==> config.mk <==
export PLATFORM = asap7
export DESIGN_NAME = comparator_64bit_seq_ctrl_flat
export DESIGN_NICKNAME = d
export VERILOG_FILES = /design/src/rtl/comparator_64bit_seq_ctrl_if.sv /design/src/rtl/comparator_64bit_seq_ctrl.sv /design/src/flat_wrapper.sv
export SDC_FILE = /design/constraint.sdc
export NUM_CORES = 1
export LEC_CHECK = 0
export ABC_AREA = 1
export BUFFER_PORTS_ARGS = -buffer_cell BUFx3_ASAP7_75t_R
export CORE_MARGIN = 2
export CORE_UTILIZATION = 60
export CORNER = TC
export CTS_BUF_LIST = BUFx8_ASAP7_75t_R BUFx16f_ASAP7_75t_R
export CTS_CLUSTER_SIZE = 10
export DETAILED_ROUTE_END_ITERATION = 7
export PLACE_DENSITY_LB_ADDON = 0.15
export SLEW_MARGIN = 30
export SYNTH_ARGS = -nofsm -noshare
export SYNTH_HDL_FRONTEND = slang
export SYNTH_SLANG_ARGS = --single-unit
==> constraint.sdc <==
# times in ps, capacitances in fF
create_clock -name clk -period 1010 [get_ports clk]
set_input_delay 303 -clock clk [delete_from_list [all_inputs] [get_ports clk]]
set_output_delay 303 -clock clk [all_outputs]
set_load 5 [all_outputs]
==> src/rtl/comparator_64bit_seq_ctrl_if.sv <==
// Handshake bus for the sequential magnitude comparator: operand request side and result side.
interface comparator_64bit_seq_ctrl_if #(
    parameter int unsigned WIDTH = 64
);
    logic             in_valid;
    logic             in_ready;
    logic [WIDTH-1:0] a;
    logic [WIDTH-1:0] b;
    logic             out_valid;
    logic             out_ready;
    logic             greater;
    logic             less;
    logic             equal;
    logic [7:0]       cmp_cycles;

    // Producer/consumer side of the comparator.
    modport master (
        output in_valid, a, b, out_ready,
        input  in_ready, out_valid, greater, less, equal, cmp_cycles
    );

    // Comparator side.
    modport slave (
        input  in_valid, a, b, out_ready,
        output in_ready, out_valid, greater, less, equal, cmp_cycles
    );
endinterface

==> src/rtl/comparator_64bit_seq_ctrl.sv <==
// Sequential MSB-first magnitude comparator: one CHUNK-bit slice per clock, early exit on first difference.
// Define COMPARATOR_64BIT_SEQ_SIGNED_EN to treat operands as two's complement.
module comparator_64bit_seq_ctrl #(
    parameter int unsigned WIDTH = 64,
    parameter int unsigned CHUNK = 16
) (
    input  logic                              clk,
    input  logic                              rst_n,
    comparator_64bit_seq_ctrl_if.slave        bus
);
    localparam int unsigned N     = WIDTH / CHUNK;
    localparam int unsigned IDX_W = (N > 1) ? $clog2(N) : 1;

    typedef enum logic [1:0] {
        IDLE = 2'd0,
        CMP  = 2'd1,
        DONE = 2'd2
    } state_e;

    state_e             state_q;
    logic [IDX_W-1:0]   idx_q;
    logic [7:0]         cnt_q;
    logic [7:0]         cnt_d;
    logic [WIDTH-1:0]   a_q;
    logic [WIDTH-1:0]   b_q;
    logic               in_ready_q;
    logic               out_valid_q;
    logic               greater_q;
    logic               less_q;
    logic               equal_q;
    logic [7:0]         cmp_cycles_q;

    logic [CHUNK-1:0]   a_sl_c;
    logic [CHUNK-1:0]   b_sl_c;
    logic               sl_gt_c;
    logic               sl_lt_c;

    assign cnt_d = cnt_q + 8'd1;

    // Shared slice selector feeding the single narrow comparator.
    always_comb begin
        a_sl_c = '0;
        b_sl_c = '0;
        for (int unsigned i = 0; i < N; i++) begin
            if (idx_q == IDX_W'(i)) begin
                a_sl_c = a_q[i*CHUNK +: CHUNK];
                b_sl_c = b_q[i*CHUNK +: CHUNK];
            end
        end
`ifdef COMPARATOR_64BIT_SEQ_SIGNED_EN
        // Flipping both sign bits turns the top-slice unsigned compare into a signed one.
        if (idx_q == IDX_W'(N-1)) begin
            a_sl_c[CHUNK-1] = ~a_sl_c[CHUNK-1];
            b_sl_c[CHUNK-1] = ~b_sl_c[CHUNK-1];
        end
`endif
    end

    assign sl_gt_c = (a_sl_c > b_sl_c);
    assign sl_lt_c = (a_sl_c < b_sl_c);

    // Control FSM with registered handshake and result outputs.
    always_ff @(posedge clk) begin
        if (!rst_n) begin
            state_q      <= IDLE;
            idx_q        <= '0;
            cnt_q        <= '0;
            a_q          <= '0;
            b_q          <= '0;
            in_ready_q   <= 1'b1;
            out_valid_q  <= 1'b0;
            greater_q    <= 1'b0;
            less_q       <= 1'b0;
            equal_q      <= 1'b0;
            cmp_cycles_q <= '0;
        end else begin
            case (state_q)
                IDLE: begin
                    if (bus.in_valid) begin
                        a_q        <= bus.a;
                        b_q        <= bus.b;
                        idx_q      <= IDX_W'(N-1);
                        cnt_q      <= '0;
                        in_ready_q <= 1'b0;
                        state_q    <= CMP;
                    end
                end
                CMP: begin
                    cnt_q <= cnt_d;
                    if (sl_gt_c) begin
                        greater_q    <= 1'b1;
                        less_q       <= 1'b0;
                        equal_q      <= 1'b0;
                        cmp_cycles_q <= cnt_d;
                        out_valid_q  <= 1'b1;
                        state_q      <= DONE;
                    end else if (sl_lt_c) begin
                        greater_q    <= 1'b0;
                        less_q       <= 1'b1;
                        equal_q      <= 1'b0;
                        cmp_cycles_q <= cnt_d;
                        out_valid_q  <= 1'b1;
                        state_q      <= DONE;
                    end else if (idx_q == '0) begin
                        greater_q    <= 1'b0;
                        less_q       <= 1'b0;
                        equal_q      <= 1'b1;
                        cmp_cycles_q <= cnt_d;
                        out_valid_q  <= 1'b1;
                        state_q      <= DONE;
                    end else begin
                        idx_q <= idx_q - IDX_W'(1);
                    end
                end
                DONE: begin
                    if (bus.out_ready) begin
                        out_valid_q <= 1'b0;
                        in_ready_q  <= 1'b1;
                        state_q     <= IDLE;
                    end
                end
                default: begin
                    in_ready_q  <= 1'b1;
                    out_valid_q <= 1'b0;
                    state_q     <= IDLE;
                end
            endcase
        end
    end

    assign bus.in_ready   = in_ready_q;
    assign bus.out_valid  = out_valid_q;
    assign bus.greater    = greater_q;
    assign bus.less       = less_q;
    assign bus.equal      = equal_q;
    assign bus.cmp_cycles = cmp_cycles_q;
endmodule

==> src/flat_wrapper.sv <==
// flat-port wrapper written by rule: the top's interface ports become plain ports
module comparator_64bit_seq_ctrl_flat 
#(
    parameter int unsigned WIDTH = 64,
    parameter int unsigned CHUNK = 16
)
  (clk, rst_n, bus_in_valid, bus_a, bus_b, bus_out_ready, bus_in_ready, bus_out_valid, bus_greater, bus_less, bus_equal, bus_cmp_cycles);
  comparator_64bit_seq_ctrl_if #(.WIDTH(WIDTH)) bus_i ();
  input  logic clk;
  input  logic rst_n;
  input wire logic [$bits(bus_i.in_valid)-1:0] bus_in_valid;
  input wire logic [$bits(bus_i.a)-1:0] bus_a;
  input wire logic [$bits(bus_i.b)-1:0] bus_b;
  input wire logic [$bits(bus_i.out_ready)-1:0] bus_out_ready;
  output wire logic [$bits(bus_i.in_ready)-1:0] bus_in_ready;
  output wire logic [$bits(bus_i.out_valid)-1:0] bus_out_valid;
  output wire logic [$bits(bus_i.greater)-1:0] bus_greater;
  output wire logic [$bits(bus_i.less)-1:0] bus_less;
  output wire logic [$bits(bus_i.equal)-1:0] bus_equal;
  output wire logic [$bits(bus_i.cmp_cycles)-1:0] bus_cmp_cycles;
  assign bus_i.in_valid = bus_in_valid;
  assign bus_i.a = bus_a;
  assign bus_i.b = bus_b;
  assign bus_i.out_ready = bus_out_ready;
  assign bus_in_ready = bus_i.in_ready;
  assign bus_out_valid = bus_i.out_valid;
  assign bus_greater = bus_i.greater;
  assign bus_less = bus_i.less;
  assign bus_equal = bus_i.equal;
  assign bus_cmp_cycles = bus_i.cmp_cycles;
  comparator_64bit_seq_ctrl #(.WIDTH(WIDTH), .CHUNK(CHUNK)) u_core (.clk(clk), .rst_n(rst_n), .bus(bus_i));
endmodule
; Yosys cells after proc, flatten, opt, wreduce, memory -nomap -nowiden
; Index checks and enable logic that the tools add are counted.
[word_totals]
register_bits = 153
inputBits = 132
output_inout_bits = 13
wordCells = 78
[classes]
n_addsub = 2
n_lt_le_gt_ge = 2
n_eq_ne = 11
muxes = 39
bitwise = 2
n_reduce_logical = 11
[op_table]
columns = cell, count
row1 = $mux W16, 8
row2 = $mux W8, 4
row3 = $mux W2, 9
row4 = $gt A16 B16 Y1, 1
row5 = $lt A16 B16 Y1, 1
row6 = $pmux W8 S2, 1
row7 = $mux W1, 13
row8 = $ne A2 B2 Y1 const B, 5
row9 = $reduce_and A3 Y1, 3
row10 = $add A8 B1 Y8 const B, 1
row11 = $eq A2 B2 Y1 const B, 3
row12 = $pmux W1 S3, 2
row13 = $pmux W2 S3, 1
row14 = $reduce_and A2 Y1, 3
row15 = $reduce_and A5 Y1, 1
row16 = $eq A2 B1 Y1 const B, 2
row17 = $logic_not A2 Y1, 2
row18 = $ne A4 B1 Y1 const B, 1
row19 = $pmux W2 S2, 1
row20 = $reduce_bool A3 Y1, 1
row21 = $not A1 Y1, 2
row22 = $reduce_bool A2 Y1, 1
row23 = $sub A2 B1 Y2 const B, 1

; Depth between registers and ports, before layout
; Gate-level depths: netlist of run 1.
[logic_depth]
ltp_word = 9
mapped_depth = 17
ltp_nobuf = 13

; Worst setup path after synthesis of run 1
; No wires, ideal clock.
[synth_timing]
path_kind = input to register
startpoint = in bus_in_valid
endpoint = reg u_core.a_q[0]
setup_ps = 20.1
t_arrival_ps = 471.2
t_required_ps = 989.9
setup_slack_ps = 518.6
cell_stages = 6
path_buffers = 3
cell_sequence = AND3x1 > BUFx2 > INVx1 > BUFx2 > BUFx2 > OA211x2
[synth_via]
elab_chain_cells = 1
[synth_rtl]
columns = item, line_no
row1 = from (decl), flat_wrapper.sv:11  ; input wire logic [$bits(bus_i.in_valid)-1:0] bus_in_valid;
row2 = $reduce_and A2 Y1 (no line), --
row3 = to (signal assigned), comparator_64bit_seq_ctrl.sv:80  ; a_q <= bus.a;
row4 = to (decl), comparator_64bit_seq_ctrl.sv:24  ; logic [WIDTH-1:0] a_q;
; No other way between the ends.
; A chain may end at the register's enable or synchronous reset.

; Worst setup path after layout of run 1
[layout_timing]
startpoint = reg u_core.idx_q[1]
endpoint = reg u_core.cmp_cycles_q[0] (netlist: u_core.bus.cmp_cycles[0])
[layout_via]
elab_chain_cells = 8
elab_cells_between_ends = 18
cone_classes = order compare: 2 / eq/ne: 3 / mux: 10 / reduce/logical: 3
[layout_rtl]
columns = item, line_no
row1 = from (decl), comparator_64bit_seq_ctrl.sv:21  ; logic [IDX_W-1:0] idx_q;
row2 = from (signal assigned), comparator_64bit_seq_ctrl.sv:82  ; idx_q <= IDX_W'(N-1);
row3 = from (signal assigned), comparator_64bit_seq_ctrl.sv:112  ; idx_q <= idx_q - IDX_W'(1);
row4 = $logic_not A2 Y1, "comparator_64bit_seq_ctrl.sv:45, comparator_64bit_seq_ctrl.sv:104"
row5 = $mux W16 (4 in series), comparator_64bit_seq_ctrl.sv:45  ; if (idx_q == IDX_W'(i)) begin
row6 = $lt A16 B16 Y1 / $gt A16 B16 Y1 (equally long branches), "comparator_64bit_seq_ctrl.sv:60, comparator_64bit_seq_ctrl.sv:59"
row7 = $reduce_bool A3 Y1 (no line) / $mux W8 (equally long branches), --
row8 = $reduce_and A2 Y1 (no line) / $mux W8 (equally long branches), --
row9 = to (signal assigned), comparator_64bit_seq_ctrl.sv:94  ; cmp_cycles_q <= cnt_d;
row10 = to (signal assigned), comparator_64bit_seq_ctrl.sv:101  ; cmp_cycles_q <= cnt_d;
row11 = to (signal assigned), comparator_64bit_seq_ctrl.sv:108  ; cmp_cycles_q <= cnt_d;
row12 = to (decl), comparator_64bit_seq_ctrl.sv:31  ; logic [7:0] cmp_cycles_q;
; Several ways; a longest one is shown, not always the timed one.

==> results of run 1 <==
-- worst min-delay path by stage --
stage	slack, ps	start	end	cells past startpoint
after detailed placement	63	u_core.bus.cmp_cycles[2]	u_core.bus.cmp_cycles[2]	3
after CTS	63	u_core.bus.cmp_cycles[2]	u_core.bus.cmp_cycles[2]	3
final	63	u_core.bus.cmp_cycles[4]	u_core.bus.cmp_cycles[4]	3
after floorplan	72	u_core.cnt_q[6]	u_core.cnt_q[6]	3
after global routing	65	u_core.bus.cmp_cycles[2]	u_core.bus.cmp_cycles[2]	3
after global placement	63	u_core.bus.cmp_cycles[4]	u_core.bus.cmp_cycles[4]	3
-- report_power, final --
part / switching [mW] / internal, mW / total [mW]
registers: 0.0113 / 0.200 / 0.211
logic: 0.0724 / 0.0624 / 0.135
clock network: 0.0853 / 0.131 / 0.216
total: 0.169 / 0.393 / 0.562
-- kinds of logic (layout without fill, tap and decap cells) --
| group | Yosys count | count (layout) | share of synthesized area |
|---|---|---|---|
| AOI/OAI and AO/OA | 348 | 348 | 0.3140 |
| and+or+nand+nor | 248 | 248 | 0.1990 |
| buffers and inverters | 186 | 297 | 0.1025 |
| DFF | 153 | 153 | 0.3632 |
| xor gates and xnor gates | 16 | 16 | 0.02124 |
-- state kept, by name (all words and copies together), names as in the netlist, 2 cells and up --
| signal | flops |
|---|---|
| u_core.state_q | 2 |
| u_core.cnt_q | 8 |
| u_core.b_q | 64 |
| u_core.bus.cmp_cycles | 8 |
| u_core.idx_q | 2 |
| u_core.a_q | 64 |
-- stage by stage --
step | util | worst slack [ps] | cell area (µm²) | total power [mW] | std cells
finish | 0.6953 | 380.6 | 139.2 | 0.5619 | 1166
global route | 0.6953 | 371.6 | 139.2 | 0.5754 | 1166
CTS | 0.6953 | 410.4 | 139.2 | 0.5631 | 1166
detailed placement | 0.6582 | 408.1 | 131.7 | 0.3501 | 1135
global placement | 0.6581 | 408.6 | 131.7 | 0.3497 | 1135
floorplan | - | 518.6 | 122.9 | 0.3349 | 951
-- layer usage --
layer / global-route usage / routed length [µm] / share of wire / vias to the layer above
M3: 0.1684 / 1165 / 0.46 / 386
M2: 0.2069 / 1006 / 0.40 / 4401
M1: - / - / - / 3328
M6: 0 / 0 / 0 / 0
M4: 0.03740 / 227 / 0.090 / 115
M7: 0 / 0 / 0 / -
M5: 0.03254 / 129 / 0.051 / 0
-- worst reg2reg max path, delay by kind of cell (launching register included) --
family	cells	stage delay (ps)
AOI/OAI and AO/OA	3	70
and+or+nand+nor	7	328
buffers and inverters	1	68
xor gates and xnor gates	1	43
DFF	1	98
-- cells in the final DEF (no fill, tap or decap), drive strengths merged --
master	count
BUF	169
DFFHQN	153
OA21	146
NAND2	135
INV	126
AOI21	71
OA211	63
NOR2	54
OAI21	38
AND2	25
AO21	13
XOR2	12
NOR3	11
AOI22	9
NAND3	9
OAI22	7
OR3	6
OR2	5
XNOR2	4
AND3	3
CKINVDC	2
AO221	1
-- area by class of cell --
cell class,count,area (µm²)
fillers,1073,60.99
clock buffers,20,5.978
well taps,104,3.033
flip-flops and latches,153,44.64
multi-input cells,612,65.64
clock inverters,11,1.443
repair buffers,149,13.15
inverters,117,5.278
==> flow_summary.html, run 1 <==
<table>
<tr><th>Metric</th><th>Value</th></tr>
<tr><th colspan="2">Status</th></tr>
<tr><td>Run status</td><td>completed</td></tr>
<tr><th colspan="2">Pwr</th></tr>
<tr><td>Cell leakage power</td><td>124.9 nW</td></tr>
<tr><td>Worst VDD drop</td><td>0.001609 V</td></tr>
<tr><td>Power per unit of standard cell area</td><td>4037 mW/mm²</td></tr>
<tr><th colspan="2">Yosys</th></tr>
<tr><td>Average cell area after synthesis</td><td>0.1292 µm²</td></tr>
<tr><td>Cell with the most instances after synthesis</td><td>DFFHQNx1</td></tr>
<tr><td>Mapped Nets</td><td>1083</td></tr>
<tr><td>Synthesized area</td><td>122.9 µm²</td></tr>
<tr><td>Post-synth top area share</td><td>0.3632</td></tr>
<tr><td>Distinct cell type count of the synthesized netlist</td><td>32</td></tr>
<tr><td>Cell taking the most area after synthesis</td><td>DFFHQNx1</td></tr>
<tr><td>Commonest cells in the synthesized netlist</td><td>DFFHQNx1, OA21x2, NAND2x1</td></tr>
<tr><td>Sequential area share after synthesis</td><td>0.3632</td></tr>
<tr><td>Top flip-flop cell by instance count after synthesis</td><td>DFFHQNx1</td></tr>
<tr><td>Synth Register Bits</td><td>153</td></tr>
<tr><td>Largest cells by area after synthesis</td><td>DFFHQNx1, OA21x2, NAND2x1</td></tr>
<tr><td>Async set-or-reset flop fraction in the synthesized netlist</td><td>0</td></tr>
<tr><td>Number of synthesis warnings</td><td>1</td></tr>
<tr><td>Gate count of the mapped netlist</td><td>951</td></tr>
<tr><th colspan="2">Placement</th></tr>
<tr><td>HPWL reported at the end of detailed placement</td><td>1.795 mm</td></tr>
<tr><td>Buffers on Ports</td><td>144</td></tr>
<tr><td>Global placer's final weighted congestion</td><td>0.5510</td></tr>
<tr><th colspan="2">Setup path</th></tr>
<tr><td>Category of the worst setup path capture point</td><td>register</td></tr>
<tr><td>Critical Path Source Type</td><td>register</td></tr>
<tr><td>Maximum net fanout on the critical path</td><td>37</td></tr>
<tr><td>Last element of the critical path</td><td>u_core.bus.cmp_cycles[0]</td></tr>
<tr><td>Series of cell instances along the critical path</td><td>BUFx3 &gt; NOR2x2 &gt; AND2x2 &gt; AOI21x1 &gt; XNOR2x2 &gt; NAND2x2 &gt; NOR2x2 &gt; NAND2x2 &gt; NOR2x2 &gt; AOI21x1 &gt; NAND2x1 &gt; AOI21x1</td></tr>
<tr><td>Endpoint of the most critical register-to-register path</td><td>u_core.bus.cmp_cycles[0]</td></tr>
<tr><td>Critical path required time</td><td>1066 ps</td></tr>
<tr><td>Worst path bufs/invs</td><td>1</td></tr>
<tr><td>Internal reg-to-reg setup slack</td><td>381 ps</td></tr>
<tr><td>Crit path depth</td><td>12</td></tr>
<tr><td>Slowest library cell on the worst path</td><td>NOR2x2</td></tr>
<tr><td>FF-to-FF path depth</td><td>12</td></tr>
<tr><td>Category of cells accounting for the largest share of critical-path delay</td><td>simple AND/OR/NAND/NOR gates</td></tr>
<tr><td>Start of the worst register-to-register path</td><td>u_core.idx_q[1]</td></tr>
<tr><td>Stage delay of the slowest cell on the critical path</td><td>115 ps</td></tr>
<tr><td>Data arrival, critical path</td><td>685 ps</td></tr>
<tr><td>Kind of critical path</td><td>reg -&gt; reg</td></tr>
<tr><td>Worst setup path startpoint</td><td>u_core.idx_q[1]</td></tr>
<tr><th colspan="2">Global routing</th></tr>
<tr><td>First-pass GRT wire length</td><td>3.995 mm</td></tr>
<tr><td>Overflow after GRT</td><td>0</td></tr>
<tr><td>Global router's overall resource usage</td><td>0.09079</td></tr>
<tr><td>Vias in the first global route</td><td>7682</td></tr>
<tr><td>Maximum number of pins on one net before global-route repair</td><td>72</td></tr>
<tr><th colspan="2">Routing</th></tr>
<tr><td>Routed Antenna Nets</td><td>0</td></tr>
<tr><td>Average vias per placed instance</td><td>7.058</td></tr>
<tr><td>Number of DRC violations after detailed routing</td><td>0</td></tr>
<tr><td>Number of vias in the routed layout</td><td>8230</td></tr>
<tr><td>TritonRoute pass-1 iters</td><td>4</td></tr>
<tr><td>WL final</td><td>2.529 mm</td></tr>
<tr><td>Post-DR wirelength/cell</td><td>2.169 µm</td></tr>
<tr><td>Initial drt markers</td><td>184</td></tr>
<tr><th colspan="2">Finish</th></tr>
<tr><td>Net count, final</td><td>1182</td></tr>
<tr><td>Area growth from synthesis to final layout</td><td>13.28%</td></tr>
<tr><td>Share of layout cells above drive strength 1</td><td>0.4322</td></tr>
<tr><td>Number of antenna diodes</td><td>0</td></tr>
<tr><th colspan="2">Clock network</th></tr>
<tr><td>Post-cts gate resize count</td><td>0</td></tr>
<tr><td>Worst skew pair latency</td><td>82 ps</td></tr>
<tr><td>Deepest level of the CTS H-tree</td><td>4</td></tr>
<tr><td>TritonCTS clock tree</td><td>done</td></tr>
<tr><td>Total number of clock tree sinks</td><td>153</td></tr>
<tr><td>Number of buffers added to fix hold violations after cts</td><td>0</td></tr>
<tr><td>Largest buffer count on any clock path</td><td>2</td></tr>
<tr><td>Clock transition at the register clock pins on the worst setup and hold paths after CTS</td><td>13 ps</td></tr>
<tr><td>Root buffer cell</td><td>BUFx8</td></tr>
<tr><td>Number of buffers added by the clock tree synthesis step</td><td>17</td></tr>
<tr><td>Buffers inserted during post-CTS setup optimization</td><td>0</td></tr>
<tr><th colspan="2">Floorplanning</th></tr>
<tr><td>Die Ht</td><td>18.31 µm</td></tr>
<tr><td>Placement row count</td><td>52</td></tr>
<tr><td>Overall die area</td><td>335.2 µm²</td></tr>
<tr><td>Die extent in x</td><td>18.31 µm</td></tr>
<tr><td>Ports</td><td>145</td></tr>
<tr><td>Core Area</td><td>200.2 µm²</td></tr>
<tr><td>Starting utilization of the core area</td><td>0.6138</td></tr>
<tr><th colspan="2">Timing</th></tr>
<tr><td>Final sum of negative setup slack</td><td>0 ps</td></tr>
<tr><td>Fin crit share</td><td>0.6231</td></tr>
<tr><td>Slew Limit Fails</td><td>0</td></tr>
<tr><td>Setup Viol. Count Final</td><td>0</td></tr>
<tr><td>Worst-case hold slack</td><td>62.80 ps</td></tr>
<tr><td>Actual transition at the worst max-transition pin</td><td>226.6 ps</td></tr>
<tr><td>Shortest clock period the worst path allows after layout</td><td>629.4 ps</td></tr>
<tr><td>Final Hold Violating Endpoints</td><td>0</td></tr>
<tr><td>RSZ-0062 raised after global routing</td><td>no</td></tr>
<tr><td>Worst slew margin</td><td>0.2917</td></tr>
<tr><td>Post-route clock skew</td><td>9.839 ps</td></tr>
<tr><td>Achievable frequency</td><td>1589 MHz</td></tr>
<tr><th colspan="2">Min path</th></tr>
<tr><td>Worst min path class</td><td>reg -&gt; reg</td></tr>
<tr><th colspan="2">Flow run</th></tr>
<tr><td>Max cap viols</td><td>0</td></tr>
</table>
(Power assumes the default switching activity.)
==> run 2, diff against run 1 <==
--- a/config.mk
+++ b/config.mk
@@ -8,7 +8,7 @@
 export ABC_AREA = 1
 export BUFFER_PORTS_ARGS = -buffer_cell BUFx3_ASAP7_75t_R
 export CORE_MARGIN = 2
-export CORE_UTILIZATION = 60
+export CORE_UTILIZATION = 52
 export CORNER = TC
 export CTS_BUF_LIST = BUFx8_ASAP7_75t_R BUFx16f_ASAP7_75t_R
 export CTS_CLUSTER_SIZE = 10
==> constraint.sdc (replaced) <==
# times in ps, capacitances in fF
create_clock -name clk -period 560 [get_ports clk]
set_input_delay 168 -clock clk [delete_from_list [all_inputs] [get_ports clk]]
set_output_delay 168 -clock clk [all_outputs]
set_load 5 [all_outputs]
==> run 2 against run 1 <==
Combinational power up 84%. Register-to-register slack worse by 280 ps. Final cell count up 1.5%. Non-clock buffer count up 9. Worst hold slack better by 0.18 ps. Maximum frequency up 38%. Die area up 12%. Critical path type unchanged. Clock power up 94%. Highest routed layer unchanged.
==> flow_summary.html, run 2 (synthesis gave the netlist of run 1 again) <==
<table>
<tr><th>Metric</th><th>Value</th></tr>
<tr><th colspan="2">Status</th></tr>
<tr><td>Run status</td><td>completed</td></tr>
<tr><th colspan="2">Timing</th></tr>
<tr><td>RSZ-0062 raised after global routing</td><td>no</td></tr>
<tr><td>Shortest clock period the worst path allows after layout</td><td>456.2 ps (-173.1 ps)</td></tr>
<tr><td>Setup Viol. Count Final</td><td>0 (unchanged)</td></tr>
<tr><td>Final sum of negative setup slack</td><td>0 ps (unchanged)</td></tr>
<tr><td>Fin crit share</td><td>0.8147 (+0.1916)</td></tr>
<tr><td>Final Hold Violating Endpoints</td><td>0 (unchanged)</td></tr>
<tr><td>Actual transition at the worst max-transition pin</td><td>210.1 ps (-16.56 ps)</td></tr>
<tr><td>Worst slew margin</td><td>0.3435 (+0.05174)</td></tr>
<tr><td>Slew Limit Fails</td><td>0 (unchanged)</td></tr>
<tr><td>Achievable frequency</td><td>2192 MHz (+38%)</td></tr>
<tr><td>Fin worst setup slack</td><td>103.8 ps (-276.9 ps)</td></tr>
<tr><td>Post-route clock skew</td><td>7.396 ps (-2.443 ps)</td></tr>
<tr><th colspan="2">Routing</th></tr>
<tr><td>Post-DR wirelength/cell</td><td>2.251 µm (+3.8%)</td></tr>
<tr><td>Routed M4 length</td><td>231 µm (+1.8%)</td></tr>
<tr><td>Number of vias in the routed layout</td><td>8306 (+0.92%)</td></tr>
<tr><td>M3 wire length</td><td>1.257 mm (+7.9%)</td></tr>
<tr><td>Average vias per placed instance</td><td>7.015 (-0.61%)</td></tr>
<tr><td>Initial drt markers</td><td>209 (+14%)</td></tr>
<tr><td>Number of DRC violations after detailed routing</td><td>0 (unchanged)</td></tr>
<tr><td>Post-route M2 wirelength</td><td>1.045 mm (+3.9%)</td></tr>
<tr><td>Routed Antenna Nets</td><td>0 (unchanged)</td></tr>
<tr><td>WL final</td><td>2.665 mm (+5.4%)</td></tr>
<tr><td>TritonRoute pass-1 iters</td><td>3 (-1)</td></tr>
<tr><th colspan="2">Floorplanning</th></tr>
<tr><td>Starting utilization of the core area</td><td>0.5317 (-0.08211)</td></tr>
<tr><td>Ports</td><td>145 (unchanged)</td></tr>
<tr><td>Core Area</td><td>231.1 µm² (+15%)</td></tr>
<tr><td>Die Ht</td><td>19.37 µm (+5.8%)</td></tr>
<tr><td>Overall die area</td><td>375.2 µm² (+12%)</td></tr>
<tr><td>Die extent in x</td><td>19.37 µm (+5.8%)</td></tr>
<tr><td>Placement row count</td><td>56 (+7.7%)</td></tr>
<tr><th colspan="2">Pwr</th></tr>
<tr><td>Cell leakage power</td><td>127.4 nW (+2.0%)</td></tr>
<tr><td>Power per unit of standard cell area</td><td>7393 mW/mm² (+83%)</td></tr>
<tr><td>Design Power</td><td>1.043 mW (+86%)</td></tr>
<tr><td>Worst VDD drop</td><td>0.003501 V (+120%)</td></tr>
<tr><th colspan="2">Finish</th></tr>
<tr><td>Share of layout cells above drive strength 1</td><td>0.4366 (+0.004364)</td></tr>
<tr><td>Area used by multi-input combinational logic</td><td>65.64 µm² (unchanged)</td></tr>
<tr><td>Commonest non-fill, non-tap cell in the layout</td><td>BUFx3</td></tr>
<tr><td>Register area</td><td>44.64 µm² (unchanged)</td></tr>
<tr><td>Number of fill cells</td><td>1238 (+15%)</td></tr>
<tr><td>Non-filler instance count after layout</td><td>1184 (+1.5%)</td></tr>
<tr><td>Area growth from synthesis to final layout</td><td>14.88%</td></tr>
<tr><td>Number of antenna diodes</td><td>0 (unchanged)</td></tr>
<tr><td>Net count, final</td><td>1191 (+0.76%)</td></tr>
<tr><td>Top library cells by usage in the layout, fill and taps aside</td><td>BUFx3, DFFHQNx1, OA21x2</td></tr>
<tr><td>Biggest regs</td><td>u_core.a_q (64), u_core.b_q (64)</td></tr>
<tr><th colspan="2">Flow run</th></tr>
<tr><td>Max cap viols</td><td>0 (unchanged)</td></tr>
<tr><th colspan="2">Setup path</th></tr>
<tr><td>Data arrival, critical path</td><td>519 ps (-167 ps)</td></tr>
<tr><td>Category of the worst setup path capture point</td><td>register</td></tr>
<tr><td>Critical Path Source Type</td><td>register</td></tr>
<tr><td>Maximum net fanout on the critical path</td><td>25 (-32%)</td></tr>
<tr><td>Critical path required time</td><td>623 ps (-444 ps)</td></tr>
<tr><td>Kind of critical path</td><td>reg -&gt; reg</td></tr>
<tr><th colspan="2">Min path</th></tr>
<tr><td>Worst min path class</td><td>reg -&gt; reg</td></tr>
<tr><th colspan="2">Placement</th></tr>
<tr><td>HPWL reported at the end of detailed placement</td><td>1.949 mm (+8.6%)</td></tr>
<tr><td>Placed cell count</td><td>1152 (+1.5%)</td></tr>
<tr><td>Setup WS pre-CTS</td><td>106.3 ps (-301.7 ps)</td></tr>
<tr><td>Global placer's final weighted congestion</td><td>0.5432 (-1.4%)</td></tr>
<tr><td>Buffers on Ports</td><td>144 (unchanged)</td></tr>
<tr><th colspan="2">Clock network</th></tr>
<tr><td>Total number of clock tree sinks</td><td>153 (unchanged)</td></tr>
<tr><td>Deepest level of the CTS H-tree</td><td>4 (unchanged)</td></tr>
<tr><td>Post-cts gate resize count</td><td>0 (unchanged)</td></tr>
<tr><td>TritonCTS clock tree</td><td>done</td></tr>
<tr><td>Buffers inserted during post-CTS setup optimization</td><td>0 (unchanged)</td></tr>
<tr><td>Number of buffers added by the clock tree synthesis step</td><td>17 (unchanged)</td></tr>
<tr><td>Worst skew pair latency</td><td>80 ps (-2 ps)</td></tr>
<tr><td>Number of buffers added to fix hold violations after cts</td><td>0 (unchanged)</td></tr>
<tr><td>Clock transition at the register clock pins on the worst setup and hold paths after CTS</td><td>13 ps (about the same)</td></tr>
<tr><td>Largest buffer count on any clock path</td><td>2 (unchanged)</td></tr>
<tr><td>Root buffer cell</td><td>BUFx8</td></tr>
<tr><th colspan="2">Global routing</th></tr>
<tr><td>Maximum number of pins on one net before global-route repair</td><td>81 (+13%)</td></tr>
<tr><td>Global router's overall resource usage</td><td>0.08593 (-0.004864)</td></tr>
<tr><td>First-pass GRT wire length</td><td>4.109 mm (+2.9%)</td></tr>
<tr><td>Vias in the first global route</td><td>7785 (+1.3%)</td></tr>
<tr><td>Overflow after GRT</td><td>0 (unchanged)</td></tr>
</table>
-- run 2: changes by cell type in the layout (fill, tap and decap cells not counted) --
cell / delta
BUFx3: +7
CKINVDCx6p67: +1
BUFx6f: +1
INVx6: -1
BUFx10: +1
INVx2: -1
BUFx16f: +2
INVx3: -3
INVx1: +1
BUFx8: -1
INVx5: +3
-- run 2: worst paths after layout --
path	start	to	slack [ps]	cells after the start
setup / recovery	u_core.idx_q[1]	u_core.state_q[1]	104	11
hold / removal	u_core.bus.cmp_cycles[4]	u_core.bus.cmp_cycles[4]	63	3
setup reg to reg	u_core.idx_q[1]	u_core.state_q[1]	104	11
hold reg to reg	u_core.bus.cmp_cycles[4]	u_core.bus.cmp_cycles[4]	63	3
-- run 2: cell type report --
cell class                 instances  area share
multi-input combinational        612      0.4651
sequential                       153      0.3163
timing repair buffer             158      0.1000
clock buffer                      21     0.04566
inverter                         117     0.03729
tap                              112     0.02314
clock inverter                    11     0.01250
-- run 2: power by group --
| group | total (mW) | switching [mW] | internal (mW) |
|---|---|---|---|
| registers | 0.377 | 0.0175 | 0.360 |
| clock network | 0.418 | 0.162 | 0.256 |
| logic | 0.248 | 0.135 | 0.113 |
| total | 1.04 | 0.315 | 0.729 |
-- run 2: worst max-delay path, cell delays in order (launching register included) --
cell      delay (ps)
DFFHQNx2          79
BUFx3             65
NOR2x2            44
AOI22x1           24
NAND2x1           28
XNOR2x1           31
NAND2x2           18
NOR2x1            18
NAND2x2           24
NOR2x2            31
AOI21x1           31
OA21x2            35
-- run 2: stage by stage --
step	area, µm²	hold slack [ps]	utilization
after global routing	141.1	66.32	0.6108
after CTS	141.1	63.44	0.6108
final	141.1	62.98	0.6108
after detailed placement	132.9	63.42	0.5753
after floorplan	122.9	72.09	-
after global placement	132.9	62.90	0.5753
-- run 2: per-layer routing --
metal | up-vias | part of all wire | global-route usage
M1 | 3347 | - | -
M2 | 4476 | 0.39 | 0.1932
M3 | 391 | 0.47 | 0.1664
M4 | 92 | 0.087 | 0.03312
M5 | 0 | 0.049 | 0.02790
M6 | 0 | 0 | 0
M7 | - | 0 | 0
==> run 3, diff against run 2 <==
--- a/config.mk
+++ b/config.mk
@@ -8,7 +8,7 @@
 export ABC_AREA = 1
 export BUFFER_PORTS_ARGS = -buffer_cell BUFx3_ASAP7_75t_R
 export CORE_MARGIN = 2
-export CORE_UTILIZATION = 52
+export CORE_UTILIZATION = 58
 export CORNER = TC
 export CTS_BUF_LIST = BUFx8_ASAP7_75t_R BUFx16f_ASAP7_75t_R
 export CTS_CLUSTER_SIZE = 10
==> constraint.sdc (replaced) <==
# times in ps, capacitances in fF
create_clock -name clk -period 460 [get_ports clk]
set_input_delay 138 -clock clk [delete_from_list [all_inputs] [get_ports clk]]
set_output_delay 138 -clock clk [all_outputs]
set_load 5 [all_outputs]
==> run 3 against run 2 <==
Die area down 8.3%. Wire length down 4.6%. Core utilization is 6.6 points higher. Worst hold slack about the same. Clock power rose by 12%.
==> flow_summary.html, run 3 (synthesis gave the netlist of run 1 again) <==
<table>
<tr><th>Metric</th><th>Value</th></tr>
<tr><th colspan="2">Placement</th></tr>
<tr><td>Setup WS pre-CTS</td><td>23.60 ps (-82.72 ps)</td></tr>
<tr><td>Buffers on Ports</td><td>144 (unchanged)</td></tr>
<tr><td>Placed cell count</td><td>1152 (unchanged)</td></tr>
<tr><td>Global placer's final weighted congestion</td><td>0.5549 (+2.2%)</td></tr>
<tr><td>HPWL reported at the end of detailed placement</td><td>1.896 mm (-2.7%)</td></tr>
<tr><th colspan="2">Timing</th></tr>
<tr><td>Final Hold Violating Endpoints</td><td>0 (unchanged)</td></tr>
<tr><td>Actual transition at the worst max-transition pin</td><td>212.8 ps (+2.752 ps)</td></tr>
<tr><td>Shortest clock period the worst path allows after layout</td><td>442.0 ps (-14.24 ps)</td></tr>
<tr><td>Achievable frequency</td><td>2263 MHz (+3.2%)</td></tr>
<tr><td>RSZ-0062 raised after global routing</td><td>no</td></tr>
<tr><td>Setup Viol. Count Final</td><td>0 (unchanged)</td></tr>
<tr><td>Slew Limit Fails</td><td>0 (unchanged)</td></tr>
<tr><td>Worst-case hold slack</td><td>62.95 ps (-0.02710 ps)</td></tr>
<tr><td>Post-route clock skew</td><td>6.402 ps (-0.9945 ps)</td></tr>
<tr><td>Final sum of negative setup slack</td><td>0 ps (unchanged)</td></tr>
<tr><td>Fin worst setup slack</td><td>18.02 ps (-85.76 ps)</td></tr>
<tr><td>Fin crit share</td><td>0.9608 (+0.1461)</td></tr>
<tr><td>Worst slew margin</td><td>0.3349 (-0.008602)</td></tr>
<tr><th colspan="2">Pwr</th></tr>
<tr><td>Comb power frac</td><td>0.245 (+0.007)</td></tr>
<tr><td>Worst VDD drop</td><td>0.003863 V (+10%)</td></tr>
<tr><td>Total net switching power</td><td>0.3626 mW (+15%)</td></tr>
<tr><td>Seq pwr share</td><td>0.375 (+0.013)</td></tr>
<tr><td>Power per unit of standard cell area</td><td>8780 mW/mm² (+19%)</td></tr>
<tr><td>Internal power of the cells</td><td>0.8684 mW (+19%)</td></tr>
<tr><td>Cell leakage power</td><td>127.2 nW (-0.15%)</td></tr>
<tr><td>Design Power</td><td>1.231 mW (+18%)</td></tr>
<tr><td>Clock power frac</td><td>0.381 (-0.020)</td></tr>
<tr><td>Fraction of power spent switching nets</td><td>0.2945 (-0.006927)</td></tr>
<tr><th colspan="2">Global routing</th></tr>
<tr><td>First-pass GRT wire length</td><td>3.963 mm (-3.6%)</td></tr>
<tr><td>Overflow after GRT</td><td>0 (unchanged)</td></tr>
<tr><td>Vias in the first global route</td><td>7755 (-0.39%)</td></tr>
<tr><td>Global router's overall resource usage</td><td>0.08899 (+0.003062)</td></tr>
<tr><td>Maximum number of pins on one net before global-route repair</td><td>71 (-12%)</td></tr>
<tr><th colspan="2">Clock network</th></tr>
<tr><td>Total number of clock tree sinks</td><td>153 (unchanged)</td></tr>
<tr><td>TritonCTS clock tree</td><td>done</td></tr>
<tr><td>Number of buffers added to fix hold violations after cts</td><td>0 (unchanged)</td></tr>
<tr><td>Post-cts gate resize count</td><td>0 (unchanged)</td></tr>
<tr><td>Number of buffers added by the clock tree synthesis step</td><td>17 (unchanged)</td></tr>
<tr><td>Deepest level of the CTS H-tree</td><td>4 (unchanged)</td></tr>
<tr><td>Worst skew pair latency</td><td>79 ps (about the same)</td></tr>
<tr><td>Buffers inserted during post-CTS setup optimization</td><td>0 (unchanged)</td></tr>
<tr><td>Clock transition at the register clock pins on the worst setup and hold paths after CTS</td><td>13 ps (about the same)</td></tr>
<tr><td>Largest buffer count on any clock path</td><td>2 (unchanged)</td></tr>
<tr><td>Root buffer cell</td><td>BUFx8</td></tr>
<tr><th colspan="2">Setup path</th></tr>
<tr><td>Worst setup path startpoint</td><td>u_core.idx_q[0]</td></tr>
<tr><td>Data arrival, critical path</td><td>500 ps (-19 ps)</td></tr>
<tr><td>Critical path required time</td><td>518 ps (-105 ps)</td></tr>
<tr><td>Start of the worst register-to-register path</td><td>u_core.idx_q[0]</td></tr>
<tr><td>Critical Path Source Type</td><td>register</td></tr>
<tr><td>Kind of critical path</td><td>reg -&gt; reg</td></tr>
<tr><td>Maximum net fanout on the critical path</td><td>22 (-12%)</td></tr>
<tr><td>Category of the worst setup path capture point</td><td>register</td></tr>
<tr><th colspan="2">Floorplanning</th></tr>
<tr><td>Starting utilization of the core area</td><td>0.5932 (+0.06154)</td></tr>
<tr><td>Placement row count</td><td>53 (-5.4%)</td></tr>
<tr><td>Die Ht</td><td>18.55 µm (-4.2%)</td></tr>
<tr><td>Die extent in x</td><td>18.55 µm (-4.2%)</td></tr>
<tr><td>Ports</td><td>145 (unchanged)</td></tr>
<tr><td>Core Area</td><td>207.1 µm² (-10%)</td></tr>
<tr><td>Overall die area</td><td>344.2 µm² (-8.3%)</td></tr>
<tr><th colspan="2">Finish</th></tr>
<tr><td>Number of antenna diodes</td><td>0 (unchanged)</td></tr>
<tr><td>Biggest regs</td><td>u_core.a_q (64), u_core.b_q (64)</td></tr>
<tr><td>Commonest non-fill, non-tap cell in the layout</td><td>BUFx3</td></tr>
<tr><td>Non-filler instance count after layout</td><td>1183 (-0.084%)</td></tr>
<tr><td>Net count, final</td><td>1197 (+0.50%)</td></tr>
<tr><td>Area growth from synthesis to final layout</td><td>14.14%</td></tr>
<tr><td>Top library cells by usage in the layout, fill and taps aside</td><td>BUFx3, DFFHQNx1, OA21x2</td></tr>
<tr><td>Share of layout cells above drive strength 1</td><td>0.4373 (+0.0007587)</td></tr>
<tr><th colspan="2">Routing</th></tr>
<tr><td>Initial drt markers</td><td>201 (-3.8%)</td></tr>
<tr><td>Post-route M2 wirelength</td><td>989 µm (-5.4%)</td></tr>
<tr><td>Number of vias in the routed layout</td><td>8269 (-0.45%)</td></tr>
<tr><td>Routed M4 length</td><td>223 µm (-3.5%)</td></tr>
<tr><td>Average vias per placed instance</td><td>6.990 (-0.36%)</td></tr>
<tr><td>TritonRoute pass-1 iters</td><td>5 (+2)</td></tr>
<tr><td>Post-DR wirelength/cell</td><td>2.150 µm (-4.5%)</td></tr>
<tr><td>Number of DRC violations after detailed routing</td><td>0 (unchanged)</td></tr>
<tr><td>Routed Antenna Nets</td><td>0 (unchanged)</td></tr>
<tr><td>WL final</td><td>2.543 mm (-4.6%)</td></tr>
<tr><td>M3 wire length</td><td>1.184 mm (-5.8%)</td></tr>
<tr><th colspan="2">Status</th></tr>
<tr><td>Run status</td><td>completed</td></tr>
<tr><th colspan="2">Min path</th></tr>
<tr><td>Source of the worst hold timing path</td><td>u_core.bus.cmp_cycles[2]</td></tr>
<tr><td>Worst min path class</td><td>reg -&gt; reg</td></tr>
<tr><th colspan="2">Flow run</th></tr>
<tr><td>Max cap viols</td><td>0 (unchanged)</td></tr>
</table>
==> run 3: cell count changes in the layout (fill, tap and decap cells not counted), moves of 2 or more <==
| cell | change |
|---|---|
| INVx3 | +2 |
| INVx5 | -3 |
| INVx2 | +2 |
| INVx1 | +2 |
| CKINVDCx5p33 | -2 |
| BUFx3 | +5 |
| BUFx6f | +2 |
==> run 3: cell type report <==
type	count	area (µm²)
clock buffers	20	6.124
clock inverters	11	0.8165
fillers	1096	66.88
inverters	117	5.263
multi-input cells	612	65.64
flip-flops and latches	153	44.64
well taps	106	3.091
repair buffers	164	14.64
==> run 3: worst max-delay path, cell delays in order, from the launching register on <==
cell	delay, ps
DFFHQNx2	96
INVx4	53
NOR2x2	34
AOI22x1	22
NAND2x1	28
XNOR2x1	31
NAND2x2	18
NOR2x1	18
NAND2x2	24
NOR2x2	30
AOI21x1	31
INVx1	17
AOI21x1	13
==> run 3: path summary, 6_finish.rpt <==
check	to	slack, ps	cells after the start
worst max register to register	u_core.bus.out_valid	18	12
worst max-delay path	u_core.bus.out_valid	18	12
worst min register to register	u_core.bus.cmp_cycles[2]	63	3
worst min-delay path	u_core.bus.cmp_cycles[2]	63	3
==> run 3: metrics by stage <==
step             util  cell area (µm²)
2_1_floorplan       -            122.9
3_5_place_dp   0.6436            133.3
5_1_grt        0.6771            140.2
3_3_place_gp   0.6436            133.3
4_1_cts        0.6771            140.2
6_report       0.6771            140.2
==> run 3: layer usage <==
layer / GRT usage / part of all wire
M2: 0.1985 / 0.39
M3: 0.1702 / 0.47
M4: 0.03030 / 0.088
M5: 0.03686 / 0.057
M6: 0 / 0
M7: 0 / 0
==> run 3: power groups by stage <==
stage / registers, mW / logic [mW] / clock network (mW)
after detailed placement: 0.471 / 0.301 / 0
final: 0.461 / 0.301 / 0.469
after CTS: 0.462 / 0.302 / 0.472
after global placement: 0.472 / 0.299 / 0
after floorplan: 0.466 / 0.269 / 0
after global routing: 0.462 / 0.316 / 0.485
